==> src/rtl/vending_pkg.sv <==
// Shared definitions for the vending machine datapath: the coin codes that
// travel on the vending FSM's `in` bus and the coin_acceptor state encoding.
package vending_pkg;

    localparam logic [1:0] COIN_NONE = 2'b00;
    localparam logic [1:0] COIN_5    = 2'b01;
    localparam logic [1:0] COIN_10   = 2'b10;

    typedef enum logic [2:0] {
        CA_IDLE     = 3'd0,
        CA_QUAL     = 3'd1,
        CA_EMIT     = 3'd2,
        CA_WAIT_REL = 3'd3,
        CA_JAM      = 3'd4
    } ca_state_e;

endpackage

==> src/rtl/sync_2ff.sv <==
// Single-bit two-flop synchronizer for an asynchronous sensor line.
module sync_2ff (
    input  logic clk,
    input  logic rst,
    input  logic d,
    output logic q
);

    logic meta_q;
    logic sync_q;

    // Two back-to-back flops; the first may go metastable, the second settles it.
    always_ff @(posedge clk or negedge rst) begin
        if (!rst) begin
            meta_q <= 1'b0;
            sync_q <= 1'b0;
        end else begin
            meta_q <= d;
            sync_q <= meta_q;
        end
    end

    assign q = sync_q;

endmodule

==> src/rtl/coin_acceptor.sv <==
// Coin acceptor front end: synchronizes and debounces the Rs5/Rs10 chute
// sensors, emits one single-cycle coin code per physical coin, detects jammed
// chutes and keeps a saturating credit tally in Rs5 units.
//
// Output handshake: coin_code is a valid strobe with no ready; a nonzero code
// is present for exactly one cycle per coin and the consumer must take it in
// that cycle. coin_total changes on the same edge that raises coin_code.
module coin_acceptor
    import vending_pkg::*;
#(
    parameter int DEBOUNCE_CYCLES = 16,
    parameter int JAM_CYCLES      = 4096,
    parameter int CNT_W           = 8
) (
    input  logic             clk,
    input  logic             rst,
    input  logic             coin5_raw,
    input  logic             coin10_raw,
    input  logic             accept_en,
    input  logic             jam_clr,
    input  logic             tally_clr,
    output logic [1:0]       coin_code,
    output logic             jam,
    output logic [CNT_W-1:0] coin_total,
    output logic [2:0]       dbg_state
);

    // Counter must reach JAM_CYCLES-1, the largest terminal count in use.
    localparam int CW = $clog2(JAM_CYCLES + 1);
    localparam logic [CW-1:0] DEB_LAST = CW'(DEBOUNCE_CYCLES - 1);
    localparam logic [CW-1:0] JAM_LAST = CW'(JAM_CYCLES - 1);
    localparam logic [CW-1:0] CNT_ONE  = CW'(1);

    logic s5;
    logic s10;

    ca_state_e        state_q, state_d;
    logic [CW-1:0]    cnt_q, cnt_d;
    logic             sel10_q, sel10_d;
    logic             hi_run_q, hi_run_d;   // 1: cnt is timing a high run in WAIT_REL
    logic [1:0]       code_q, code_d;
    logic             jam_q, jam_d;
    logic [CNT_W-1:0] total_q, total_d;

    logic             credit;
    logic             s_sel;
    logic             s_oth;
    logic             any_hi;
    logic [CNT_W:0]   credit_amt;
    logic [CNT_W:0]   total_sum;

    sync_2ff u_sync5 (
        .clk (clk),
        .rst (rst),
        .d   (coin5_raw),
        .q   (s5)
    );

    sync_2ff u_sync10 (
        .clk (clk),
        .rst (rst),
        .d   (coin10_raw),
        .q   (s10)
    );

    assign s_sel      = sel10_q ? s10 : s5;
    assign s_oth      = sel10_q ? s5  : s10;
    assign any_hi     = s5 | s10;
    assign credit_amt = {{(CNT_W-1){1'b0}}, sel10_q, ~sel10_q};
    assign total_sum  = {1'b0, total_q} + credit_amt;

    // Next-state, counter, coin code and tally update.
    always_comb begin
        state_d  = state_q;
        cnt_d    = cnt_q;
        sel10_d  = sel10_q;
        hi_run_d = hi_run_q;
        code_d   = COIN_NONE;
        credit   = 1'b0;

        case (state_q)
            CA_IDLE: begin
                cnt_d = '0;
                if ((s5 && s10) || (any_hi && !accept_en)) begin
                    // Simultaneous chutes or disabled acceptance: swallow the coin.
                    state_d  = CA_WAIT_REL;
                    hi_run_d = 1'b1;
                end else if (any_hi) begin
                    state_d = CA_QUAL;
                    sel10_d = s10;
                end
            end

            CA_QUAL: begin
                if (!s_sel || s_oth) begin
                    state_d = CA_IDLE;
                    cnt_d   = '0;
                end else if (!accept_en) begin
                    state_d  = CA_WAIT_REL;
                    cnt_d    = '0;
                    hi_run_d = 1'b1;
                end else if (cnt_q == DEB_LAST) begin
                    state_d = CA_EMIT;
                    cnt_d   = '0;
                    code_d  = sel10_q ? COIN_10 : COIN_5;
                    credit  = 1'b1;
                end else begin
                    cnt_d = cnt_q + CNT_ONE;
                end
            end

            CA_EMIT: begin
                state_d  = CA_WAIT_REL;
                cnt_d    = '0;
                hi_run_d = 1'b1;
            end

            CA_WAIT_REL: begin
                if (any_hi) begin
                    if (!hi_run_q) begin
                        hi_run_d = 1'b1;
                        cnt_d    = CNT_ONE;
                    end else if (cnt_q == JAM_LAST) begin
                        state_d = CA_JAM;
                        cnt_d   = '0;
                    end else begin
                        cnt_d = cnt_q + CNT_ONE;
                    end
                end else begin
                    if (hi_run_q) begin
                        hi_run_d = 1'b0;
                        cnt_d    = CNT_ONE;
                    end else if (cnt_q == DEB_LAST) begin
                        state_d = CA_IDLE;
                        cnt_d   = '0;
                    end else begin
                        cnt_d = cnt_q + CNT_ONE;
                    end
                end
            end

            CA_JAM: begin
                if (jam_clr && !any_hi) begin
                    state_d = CA_IDLE;
                    cnt_d   = '0;
                end
            end

            default: begin
                state_d = CA_IDLE;
                cnt_d   = '0;
            end
        endcase

        jam_d = (state_d == CA_JAM);

        // A clear on the crediting edge wins over the add.
        total_d = total_q;
        if (tally_clr) begin
            total_d = '0;
        end else if (credit) begin
            total_d = total_sum[CNT_W] ? {CNT_W{1'b1}} : total_sum[CNT_W-1:0];
        end
    end

    // State, counter and registered outputs.
    always_ff @(posedge clk or negedge rst) begin
        if (!rst) begin
            state_q  <= CA_IDLE;
            cnt_q    <= '0;
            sel10_q  <= 1'b0;
            hi_run_q <= 1'b0;
            code_q   <= COIN_NONE;
            jam_q    <= 1'b0;
            total_q  <= '0;
        end else begin
            state_q  <= state_d;
            cnt_q    <= cnt_d;
            sel10_q  <= sel10_d;
            hi_run_q <= hi_run_d;
            code_q   <= code_d;
            jam_q    <= jam_d;
            total_q  <= total_d;
        end
    end

    assign coin_code  = code_q;
    assign jam        = jam_q;
    assign coin_total = total_q;
    assign dbg_state  = state_q;

endmodule
==> config.mk <==
export PLATFORM = asap7
export DESIGN_NAME = coin_acceptor
export DESIGN_NICKNAME = d
export VERILOG_FILES = /design/src/rtl/vending_pkg.sv /design/src/rtl/sync_2ff.sv /design/src/rtl/coin_acceptor.sv
export SDC_FILE = /design/constraint.sdc
export NUM_CORES = 1
export LEC_CHECK = 0
export BUFFER_PORTS_ARGS = -buffer_cell BUFx2_ASAP7_75t_R
export CORE_ASPECT_RATIO = 1.5
export CORE_UTILIZATION = 41
export CORNER = BC
export CTS_BUF_LIST = BUFx4_ASAP7_75t_R
export DETAILED_ROUTE_END_ITERATION = 6
export SYNTH_ARGS = -nofsm -noshare
export SYNTH_HDL_FRONTEND = slang
export SYNTH_SLANG_ARGS = --single-unit
==> constraint.sdc <==
# times in ps, capacitances in fF
create_clock -name clk -period 490 [get_ports clk]
set_input_delay 73.5 -clock clk [delete_from_list [all_inputs] [get_ports clk]]
set_output_delay 73.5 -clock clk [all_outputs]
set_load 10 [all_outputs]
==> results of run 1 <==
==> layout make-up <==
cell class,count,area (µm²)
inverter,28,1.22
multi-input combinational,127,13.0
sequential,32,12.1
tie,32,1.40
clock buffer,5,0.510
tap,72,2.10
clock inverter,3,0.175
timing repair buffer,20,1.46
fill,380,32.0
==> flip-flops by register name (all words and copies together), names as in the netlist, 2 cells and up <==
register    cells
coin_total      8
cnt_q          13
dbg_state       2
coin_code       2
==> path summary, 6_finish.rpt <==
check | endpoint | slack, ps | cells past startpoint | start
min in group asynchronous | coin_total[4]$_DFFE_PN0P_ | 45 | 1 | rst
worst min-delay path | u_sync5.meta_q$_DFF_PN0_ | 30 | 1 | coin5_raw
worst min register to register | u_sync10.q$_DFF_PN0_ | 31 | 1 | u_sync10.meta_q$_DFF_PN0_
max in group asynchronous | u_sync10.q$_DFF_PN0_ | 419 | 1 | rst
worst max-delay path | cnt_q[9]$_DFFE_PN0P_ | 232 | 6 | cnt_q[0]$_DFFE_PN0P_
worst max register to register | cnt_q[9]$_DFFE_PN0P_ | 232 | 6 | cnt_q[0]$_DFFE_PN0P_
==> power breakdown <==
part	internal (µW)	switching (µW)	total (µW)	leakage [µW]
Sequential	78.3	18.0	96.3	0.00336
Clock	26.3	34.2	60.5	0.000478
Combinational	41.0	54.5	95.5	0.0107
==> logic make-up (layout without fill, tap and decap cells) <==
logic type	count (synthesis)	after routing
simple gates	86	86
buf+inv	36	56
compound gates	35	35
flops	32	32
xor+xnor	5	5
fa+ha+maj	1	1
other cells	1	32
==> cell usage in the layout (no fill, tap or decap), drive strengths merged <==
cell	n
AND2	9
AND3	15
AND4	7
AO21	7
AO22	6
AO221	2
AO31	1
AO32	2
AOI21	3
BUF	25
DFFASRHQN	32
INV	31
MAJ	1
NAND2	14
NAND3	2
NOR2	9
NOR3	1
OA21	4
OA211	1
OAI21	9
OR2	5
OR3	16
OR4	7
OR5	1
TIEHI	32
XNOR2	2
XOR2	3
==> per-layer routing <==
| layer | vias to the layer above | wire length, µm |
|---|---|---|
| M1 | 735 | - |
| M2 | 1043 | 167 |
| M3 | 81 | 256 |
| M4 | 16 | 29 |
| M5 | 0 | 13 |
| M6 | 0 | 0 |
| M7 | - | 0 |
==> per-stage QoR <==
stage	power [µW]	hold slack [ps]	area, µm²	worst slack, ps	util
final	252	30.1	32.0	232	0.500
after global routing	264	28.1	32.0	223	0.500
after CTS	255	29.6	32.0	231	0.500
after detailed placement	194	31.3	31.3	234	0.489
after global placement	194	31.3	31.3	236	0.489
after floorplan	185	30.8	28.4	246	-
==> critical path: stages, from the launching register on <==
cell and delay (ps):
DFFASRHQNx1_ASAP7_75t_R 58, OR4x1_ASAP7_75t_R 40, OR5x1_ASAP7_75t_R 44, OR3x1_ASAP7_75t_R 26, AO22x1_ASAP7_75t_R 19, OR3x1_ASAP7_75t_R 40
AND2x2_ASAP7_75t_R 26
==> impl_metrics.ini, run 1 <==
[run_status]
outcome = completed

[critical_path]
arrival_time_worst_endpoint_ps = 296
timing.critical_path.to_type = flip-flop
crit_type = flip-flop to flip-flop
worst_ep_required_time_ps = 527
setup.worst_path.start_class = flip-flop
critical_path_peak_fanout = 11

[grt]
overflow = 0
grt_start_max_net_pins = 33
grtUsagem2 = 0.116
grt_busiest_layer = M3
global_route.usage.m3 = 0.139
grt_pass1_wl_um = 788
grt_pass1_vias = 1776
grt_use_total = 0.0605
use_m4 = 0.0165

[layout]
layout-drive-gt1-share = 0.223
synthesis_to_finish_area_growth_pct = 18.3
post_layout_nonfiller_instances = 319
diodes = 0
final_nets = 253

[placed_design]
port_buffers = 20
dp_hpwl_um = 357
globalplace.congestion = 0.498
placed_cells_incl_taps = 311

[clocking]
clock-root-buffer = BUFx4_ASAP7_75t_R
worst_skew_pair.late_latency_ps = 41
postCtsHoldBufs = 0
path_clk_slew_ps = 16
cts.repair_timing.setup_buffer_count = 0
cts.sink_count = 32
numCtsBuffers = 5
ctsResizeCount = 0
h-tree-depth = 2
cts.path.max_buffers = 2
tritoncts = built

[logic_synthesis]
yosys.area_share.xor_xnor = 0.0296
synth-compound-area-share = 0.151
syn-instance-count = 196
synth_comb_area_leader = simple AND/OR/NAND/NOR gates
netlist_area_um2 = 27.1
synthDominantCellAreaShare = 0.448
synth.yosys.seq_area_share = 0.448
yosys.area.top_type = DFFASRHQNx1_ASAP7_75t_R
synth-warning-count = 1
synth_top_flop_cell = DFFASRHQNx1_ASAP7_75t_R
synth.distinct_cells = 29
synth-adder-area-share = 0.00485
yosys-top-cells-area = DFFASRHQNx1_ASAP7_75t_R 45%, OR3x1_ASAP7_75t_R 5.2%, AND3x1_ASAP7_75t_R 4.8%
synth.most_common_cell = DFFASRHQNx1_ASAP7_75t_R
synthArstFlopShare = 1.00
postSynthRegisterBits = 32
post_synth_and_or_nand_nor_area_fraction = 0.295
mean_area_per_synthesized_cell_um2 = 0.138
synth_top_cells_by_count = 32 x DFFASRHQNx1_ASAP7_75t_R, 28 x INVx1_ASAP7_75t_R, 16 x OR3x1_ASAP7_75t_R, 15 x AND3x1_ASAP7_75t_R, 14 x NAND2x1_ASAP7_75t_R

[floorplanning]
core_region_area_um2 = 64.0
floorplan.die.height_um = 12.0
rows = 36
floorplan.die_area_um2 = 103
initial_utilization = 0.423
ioPinCount = 21
width_of_the_die_um = 8.63

[min_path]
worst_hold_path_type = primary input to flip-flop

[sta]
final-setup-viol-count = 0
hold_viol = 0
relative_max_transition_margin = 0.663
number_of_max_slew_violations_in_the_final_report = 0
final.setup_skew_ps = 2.28
grt_setup_unrepaired = false
fmax_ghz = 3.88
layout_worst_path_cycle_share = 0.527
fin_tns_setup_ps = 0
final.min_clock_period_ps = 258
worstMarginPinSlew_ps = 108

[routing]
drt_iter0_markers = 27
vias = 1875
antenna_left = 0
route.detailed.wl_per_inst_um = 1.47
viasPerCell = 5.88
firstDrtPassIters = 3
drt_wl_total_um = 468
drc = 0

[power_and_ir_drop]
leakagePower_uw = 0.0146
power_density_mw_per_mm2 = 7890
vdd.ir_drop.worst_v = 0.00182

[flow_run]
number_of_max_capacitance_violations_reported = 0
Note: power is estimated with default switching activity, not from simulation.
==> run 2: changes to the inputs <==
==> constraint.sdc (replaced) <==
# times in ps, capacitances in fF
create_clock -name clk -period 260 [get_ports clk]
set_input_delay 39 -clock clk [delete_from_list [all_inputs] [get_ports clk]]
set_output_delay 39 -clock clk [all_outputs]
set_load 10 [all_outputs]
==> run 2 against run 1 <==
Against the previous run: core utilization rose by 1.5 points; cell count rose by 3.4%; routed wire length rose by 1.7%; sequential power rose by 74%; count of clock-buffer cells in the layout did not move; maximum frequency rose by 7.1%; global-route usage rose by 0.055 points; critical path type unchanged; critical path depth did not move; non-clock buffer count rose by 11; first-iteration DRC count did not move.
==> impl_metrics.ini, run 2 (synthesis gave the netlist of run 1 again) <==
[sta]
fin_tns_setup_ps = 0
hold_viol = 0
grt_setup_unrepaired = false
final-setup-viol-count = 0
fmax_ghz = 4.15
fin_hold_ws_ps = 7.36
setup_slack_ps = 19.1
final.min_clock_period_ps = 241
number_of_max_slew_violations_in_the_final_report = 0
worstMarginPinSlew_ps = 106
relative_max_transition_margin = 0.670
final.setup_skew_ps = 2.63
layout_worst_path_cycle_share = 0.927

[routing]
route.detailed.wl_per_inst_um = 1.44
firstDrtPassIters = 2
viasPerCell = 5.81
drt_iter0_markers = 27
drc = 0
vias = 1916
antenna_left = 0
drt_wl_total_um = 476

[grt]
grt_pass1_vias = 1819
grt_use_total = 0.0610
grt_pass1_wl_um = 812
overflow = 0
grt_start_max_net_pins = 33

[critical_path]
critical_path_peak_fanout = 11
worst_r2r_endpoint = cnt_q[9]$_DFFE_PN0P_
arrival_time_worst_endpoint_ps = 280
critical_path.top_delay_family = simple AND/OR/NAND/NOR gates
crit_type = flip-flop to flip-flop
worst_ep_required_time_ps = 299
reg2reg_depth = 6
regToRegStartpoint = cnt_q[3]$_DFFE_PN0P_
path_common_cell = OR3x1_ASAP7_75t_R
regToRegSetupSlack_ps = 19
crit_path_start = cnt_q[3]$_DFFE_PN0P_
max_stage_delay_ps = 50
cpMaxStageDelayCell = DFFASRHQNx1_ASAP7_75t_R
path_cells = OR4x1, OR5x1, OR3x1, AO22x1, OR3x1, AND2x2
setup.worst_path.start_class = flip-flop
worstPathBufferInverterCount = 0
timing.critical_path.to_type = flip-flop

[placed_design]
port_buffers = 20
globalplace.congestion = 0.517
dp_hpwl_um = 367
detailedPlace.worstSlack_ps = 20.8
placed_cell_areas_um2 = 32.1

[clocking]
clock-root-buffer = BUFx4_ASAP7_75t_R
cts.path.max_buffers = 2
cts.sink_count = 32
tritoncts = built
path_clk_slew_ps = 16
numCtsBuffers = 5
worst_skew_pair.late_latency_ps = 41
h-tree-depth = 2

[power_and_ir_drop]
power_density_mw_per_mm2 = 15000
leakagePower_uw = 0.0155
vdd.ir_drop.worst_v = 0.00382
power_uw = 494

[layout]
layout-drive-gt1-share = 0.256
fillers = 396
final_cell_mix = 32 x DFFASRHQNx1_ASAP7_75t_R, 32 x TIEHIx1_ASAP7_75t_R, 28 x INVx1_ASAP7_75t_R
largest_register_ffs = 13
diodes = 0
register_with_the_highest_flop_count = cnt_q
final_nets = 264
finish.instance_area_um2 = 32.9
synthesis_to_finish_area_growth_pct = 21.7

[floorplanning]
core_region_area_um2 = 64.0
rows = 36
initial_utilization = 0.423
ioPinCount = 21
floorplan.die_area_um2 = 103
width_of_the_die_um = 8.63
floorplan.die.height_um = 12.0

[min_path]
min_delay_src = coin5_raw
hold-path-cell-count = 2
worst_hold_path_type = primary input to flip-flop
min_to = u_sync5.meta_q$_DFF_PN0_

[run_status]
outcome = completed

[flow_run]
number_of_max_capacitance_violations_reported = 0
## run 2: repair_timing
item,4_1_cts,5_1_grt
gates resized for setup,0,0
endpoints found under the hold margin,2,0
setup buffers,0,0
hold buffers,2,0
## run 2: worst max-delay path by stage
stage | end | slack (ps) | cells after the start
final | cnt_q[9]$_DFFE_PN0P_ | 19 | 6
after global routing | cnt_q[5]$_DFFE_PN0P_ | 12 | 6
after CTS | cnt_q[2]$_DFFE_PN0P_ | 19 | 6
after detailed placement | cnt_q[5]$_DFFE_PN0P_ | 21 | 6
after global placement | cnt_q[5]$_DFFE_PN0P_ | 23 | 6
after floorplan | cnt_q[1]$_DFFE_PN0P_ | 16 | 8
## run 2: metrics by stage
| stage | instances | util |
|---|---|---|
| global route | 330 | 0.514 |
| CTS | 330 | 0.514 |
| finish | 330 | 0.514 |
| floorplan | 227 | - |
| global placement | 320 | 0.501 |
| detailed placement | 320 | 0.501 |
## run 2: worst reg2reg max path, stage by stage (launching register included)
cell and delay [ps]:
DFFASRHQNx1_ASAP7_75t_R 50, OR4x1_ASAP7_75t_R 32, OR5x1_ASAP7_75t_R 44, OR3x1_ASAP7_75t_R 27, AO22x1_ASAP7_75t_R 19, OR3x1_ASAP7_75t_R 40, AND2x2_ASAP7_75t_R 28
## run 2: per-layer routing
metal / routed length [µm] / vias up / GRT usage
M3: 258 / 73 / 0.137
M6: 0 / 0 / 0
M1: - / 757 / -
M2: 172 / 1071 / 0.120
M4: 29 / 15 / 0.0165
M7: 0 / - / 0
M5: 17 / 0 / 0.0228
## run 2: layout make-up
type,count,area (µm²),share of cell area
tap,72,2.10,0.0637
tie,32,1.40,0.0425
sequential,32,12.1,0.368
clock inverter,3,0.175,0.00531
inverter,28,1.22,0.0372
timing repair buffer,31,2.39,0.0726
multi-input combinational,127,13.0,0.395
clock buffer,5,0.510,0.0155
## run 2: report_power, final
part | switching, µW | internal [µW]
clock network | 63.1 | 49.6
logic | 121 | 92.1
registers | 20.5 | 147
total | 205 | 289
==> run 3: changes to the inputs <==
--- a/config.mk
+++ b/config.mk
@@ -6,11 +6,13 @@
 export NUM_CORES = 1
 export LEC_CHECK = 0
 export BUFFER_PORTS_ARGS = -buffer_cell BUFx2_ASAP7_75t_R
-export CORE_ASPECT_RATIO = 1.5
+export CORE_ASPECT_RATIO = 2
 export CORE_UTILIZATION = 41
 export CORNER = BC
 export CTS_BUF_LIST = BUFx4_ASAP7_75t_R
 export DETAILED_ROUTE_END_ITERATION = 6
+export MAX_ROUTING_LAYER = M5
+export PLACE_DENSITY_LB_ADDON = 0.2
 export SYNTH_ARGS = -nofsm -noshare
 export SYNTH_HDL_FRONTEND = slang
 export SYNTH_SLANG_ARGS = --single-unit
==> run 3 against run 2 <==
Against the previous run: sequential cell count did not move; total power fell by 0.75%; critical path depth did not move; setup slack got worse by 8.5 ps; hold slack improved by 0.65 ps; sequential share of layout area fell by 0.18 points; cell count rose by 2.7%; count of clock-buffer cells in the layout rose by 1; via count fell by 0.89%; critical endpoint unchanged.
==> impl_metrics.ini, run 3 (synthesis gave the netlist of run 1 again) <==
[min_path]
min_delay_src = coin10_raw
worst_hold_path_type = primary input to flip-flop
hold-path-cell-count = 2
min_to = u_sync10.meta_q$_DFF_PN0_

[grt]
grt_pass1_wl_um = 833
grt_use_total = 0.0802
grt_pass1_vias = 1841
grt_start_max_net_pins = 33
overflow = 0

[critical_path]
setup.worst_path.start_class = flip-flop
reg2reg_depth = 6
crit_type = flip-flop to flip-flop
timing.critical_path.to_type = flip-flop
worst_r2r_endpoint = cnt_q[9]$_DFFE_PN0P_
worstPathBufferInverterCount = 0
critical_path_peak_fanout = 11
critical_path.top_delay_family = simple AND/OR/NAND/NOR gates
cpMaxStageDelayCell = DFFASRHQNx1_ASAP7_75t_R
worst_ep_required_time_ps = 297
path_common_cell = OR3x1_ASAP7_75t_R
regToRegSetupSlack_ps = 11
max_stage_delay_ps = 50
regToRegStartpoint = cnt_q[3]$_DFFE_PN0P_
path_cells = OR4x1, OR5x1, OR3x1, AO22x1, OR3x1, AND2x2
arrival_time_worst_endpoint_ps = 287

[routing]
drt_wl_total_um = 479
antenna_left = 0
viasPerCell = 5.60
firstDrtPassIters = 3
route.detailed.wl_per_inst_um = 1.41
vias = 1899
drt_iter0_markers = 36
drc = 0

[floorplanning]
width_of_the_die_um = 7.74
floorplan.die.height_um = 13.5
initial_utilization = 0.421
ioPinCount = 21
floorplan.die_area_um2 = 104
core_region_area_um2 = 64.3
rows = 42

[layout]
final_cell_mix = 32 x DFFASRHQNx1_ASAP7_75t_R, 32 x TIEHIx1_ASAP7_75t_R, 28 x INVx1_ASAP7_75t_R
register_with_the_highest_flop_count = cnt_q
synthesis_to_finish_area_growth_pct = 22.3
finish.instance_area_um2 = 33.1
final_nets = 262
fillers = 367
diodes = 0
layout-drive-gt1-share = 0.247
post-route-util = 0.515
largest_register_ffs = 13

[power_and_ir_drop]
vdd.ir_drop.worst_v = 0.00856
leakagePower_uw = 0.0153
power_uw = 491
power_density_mw_per_mm2 = 14800

[placed_design]
dp_hpwl_um = 364
globalplace.congestion = 0.511
port_buffers = 20
placed_cell_areas_um2 = 32.3

[clocking]
numCtsBuffers = 5
worst_skew_pair.late_latency_ps = 41
ctsResizeCount = 0
cts.repair_timing.setup_buffer_count = 0
h-tree-depth = 2
postCtsHoldBufs = 2
path_clk_slew_ps = 15
tritoncts = built
cts.sink_count = 32
cts.path.max_buffers = 2
clock-root-buffer = BUFx4_ASAP7_75t_R

[sta]
number_of_max_slew_violations_in_the_final_report = 0
final.min_clock_period_ps = 249
relative_max_transition_margin = 0.654
layout_worst_path_cycle_share = 0.959
final-setup-viol-count = 0
fin_tns_setup_ps = 0
fmax_ghz = 4.01
worstMarginPinSlew_ps = 111
grt_setup_unrepaired = false
hold_viol = 0
final.setup_skew_ps = 2.29

[flow_run]
number_of_max_capacitance_violations_reported = 0

[run_status]
outcome = completed
-- run 3: worst reg2reg max path, stage delays in order (launching register included) --
cell and delay (ps):
DFFASRHQNx1_ASAP7_75t_R 50, OR4x1_ASAP7_75t_R 38, OR5x1_ASAP7_75t_R 45, OR3x1_ASAP7_75t_R 27
AO22x1_ASAP7_75t_R 19, OR3x1_ASAP7_75t_R 40, AND2x2_ASAP7_75t_R 28
-- run 3: worst max-delay path by stage --
| stage | startpoint | endpoint | slack, ps | cells after the start |
|---|---|---|---|---|
| 3_5_place_dp | cnt_q[3]$_DFFE_PN0P_ | cnt_q[9]$_DFFE_PN0P_ | 13 | 6 |
| 4_1_cts | cnt_q[3]$_DFFE_PN0P_ | cnt_q[5]$_DFFE_PN0P_ | 12 | 6 |
| 5_1_grt | cnt_q[3]$_DFFE_PN0P_ | cnt_q[9]$_DFFE_PN0P_ | 4 | 6 |
| 6_report | cnt_q[3]$_DFFE_PN0P_ | cnt_q[9]$_DFFE_PN0P_ | 11 | 6 |
| 3_3_place_gp | cnt_q[3]$_DFFE_PN0P_ | cnt_q[5]$_DFFE_PN0P_ | 17 | 6 |
| 2_1_floorplan | jam$_DFF_PN0_ | cnt_q[1]$_DFFE_PN0P_ | 16 | 8 |
-- run 3: report_power, final --
group / switching (µW) / internal, µW / total [µW]
Combinational: 116 / 88.4 / 204
Clock: 60.3 / 56.3 / 117
Sequential: 22.1 / 148 / 170
Total: 198 / 292 / 491
-- run 3: layer usage --
metal,wire length [µm],global-route usage
M2,181,0.137
M3,247,0.122
M4,37,0.0196
M5,13,0.0235
M6,0,-
M7,0,-
-- run 3: per-stage QoR --
step,setup WS [ps],hold slack [ps],std cells
5_1_grt,4.02,6.22,339
3_3_place_gp,17.2,31.2,330
6_report,10.6,8.01,339
3_5_place_dp,13.1,31.2,330
2_1_floorplan,16.0,22.1,227
4_1_cts,11.7,7.03,339
-- run 3: area by class of cell --
| type | instances | area, µm² | share of cell area |
|---|---|---|---|
| clock buffers | 6 | 0.612 | 0.0185 |
| tie cells | 32 | 1.40 | 0.0423 |
| repair buffers | 29 | 2.22 | 0.0670 |
| well taps | 84 | 2.45 | 0.0740 |
| multi-input cells | 127 | 13.0 | 0.393 |
| inverters | 28 | 1.22 | 0.0370 |
| clock inverters | 1 | 0.0583 | 0.00176 |
| flip-flops and latches | 32 | 12.1 | 0.367 |
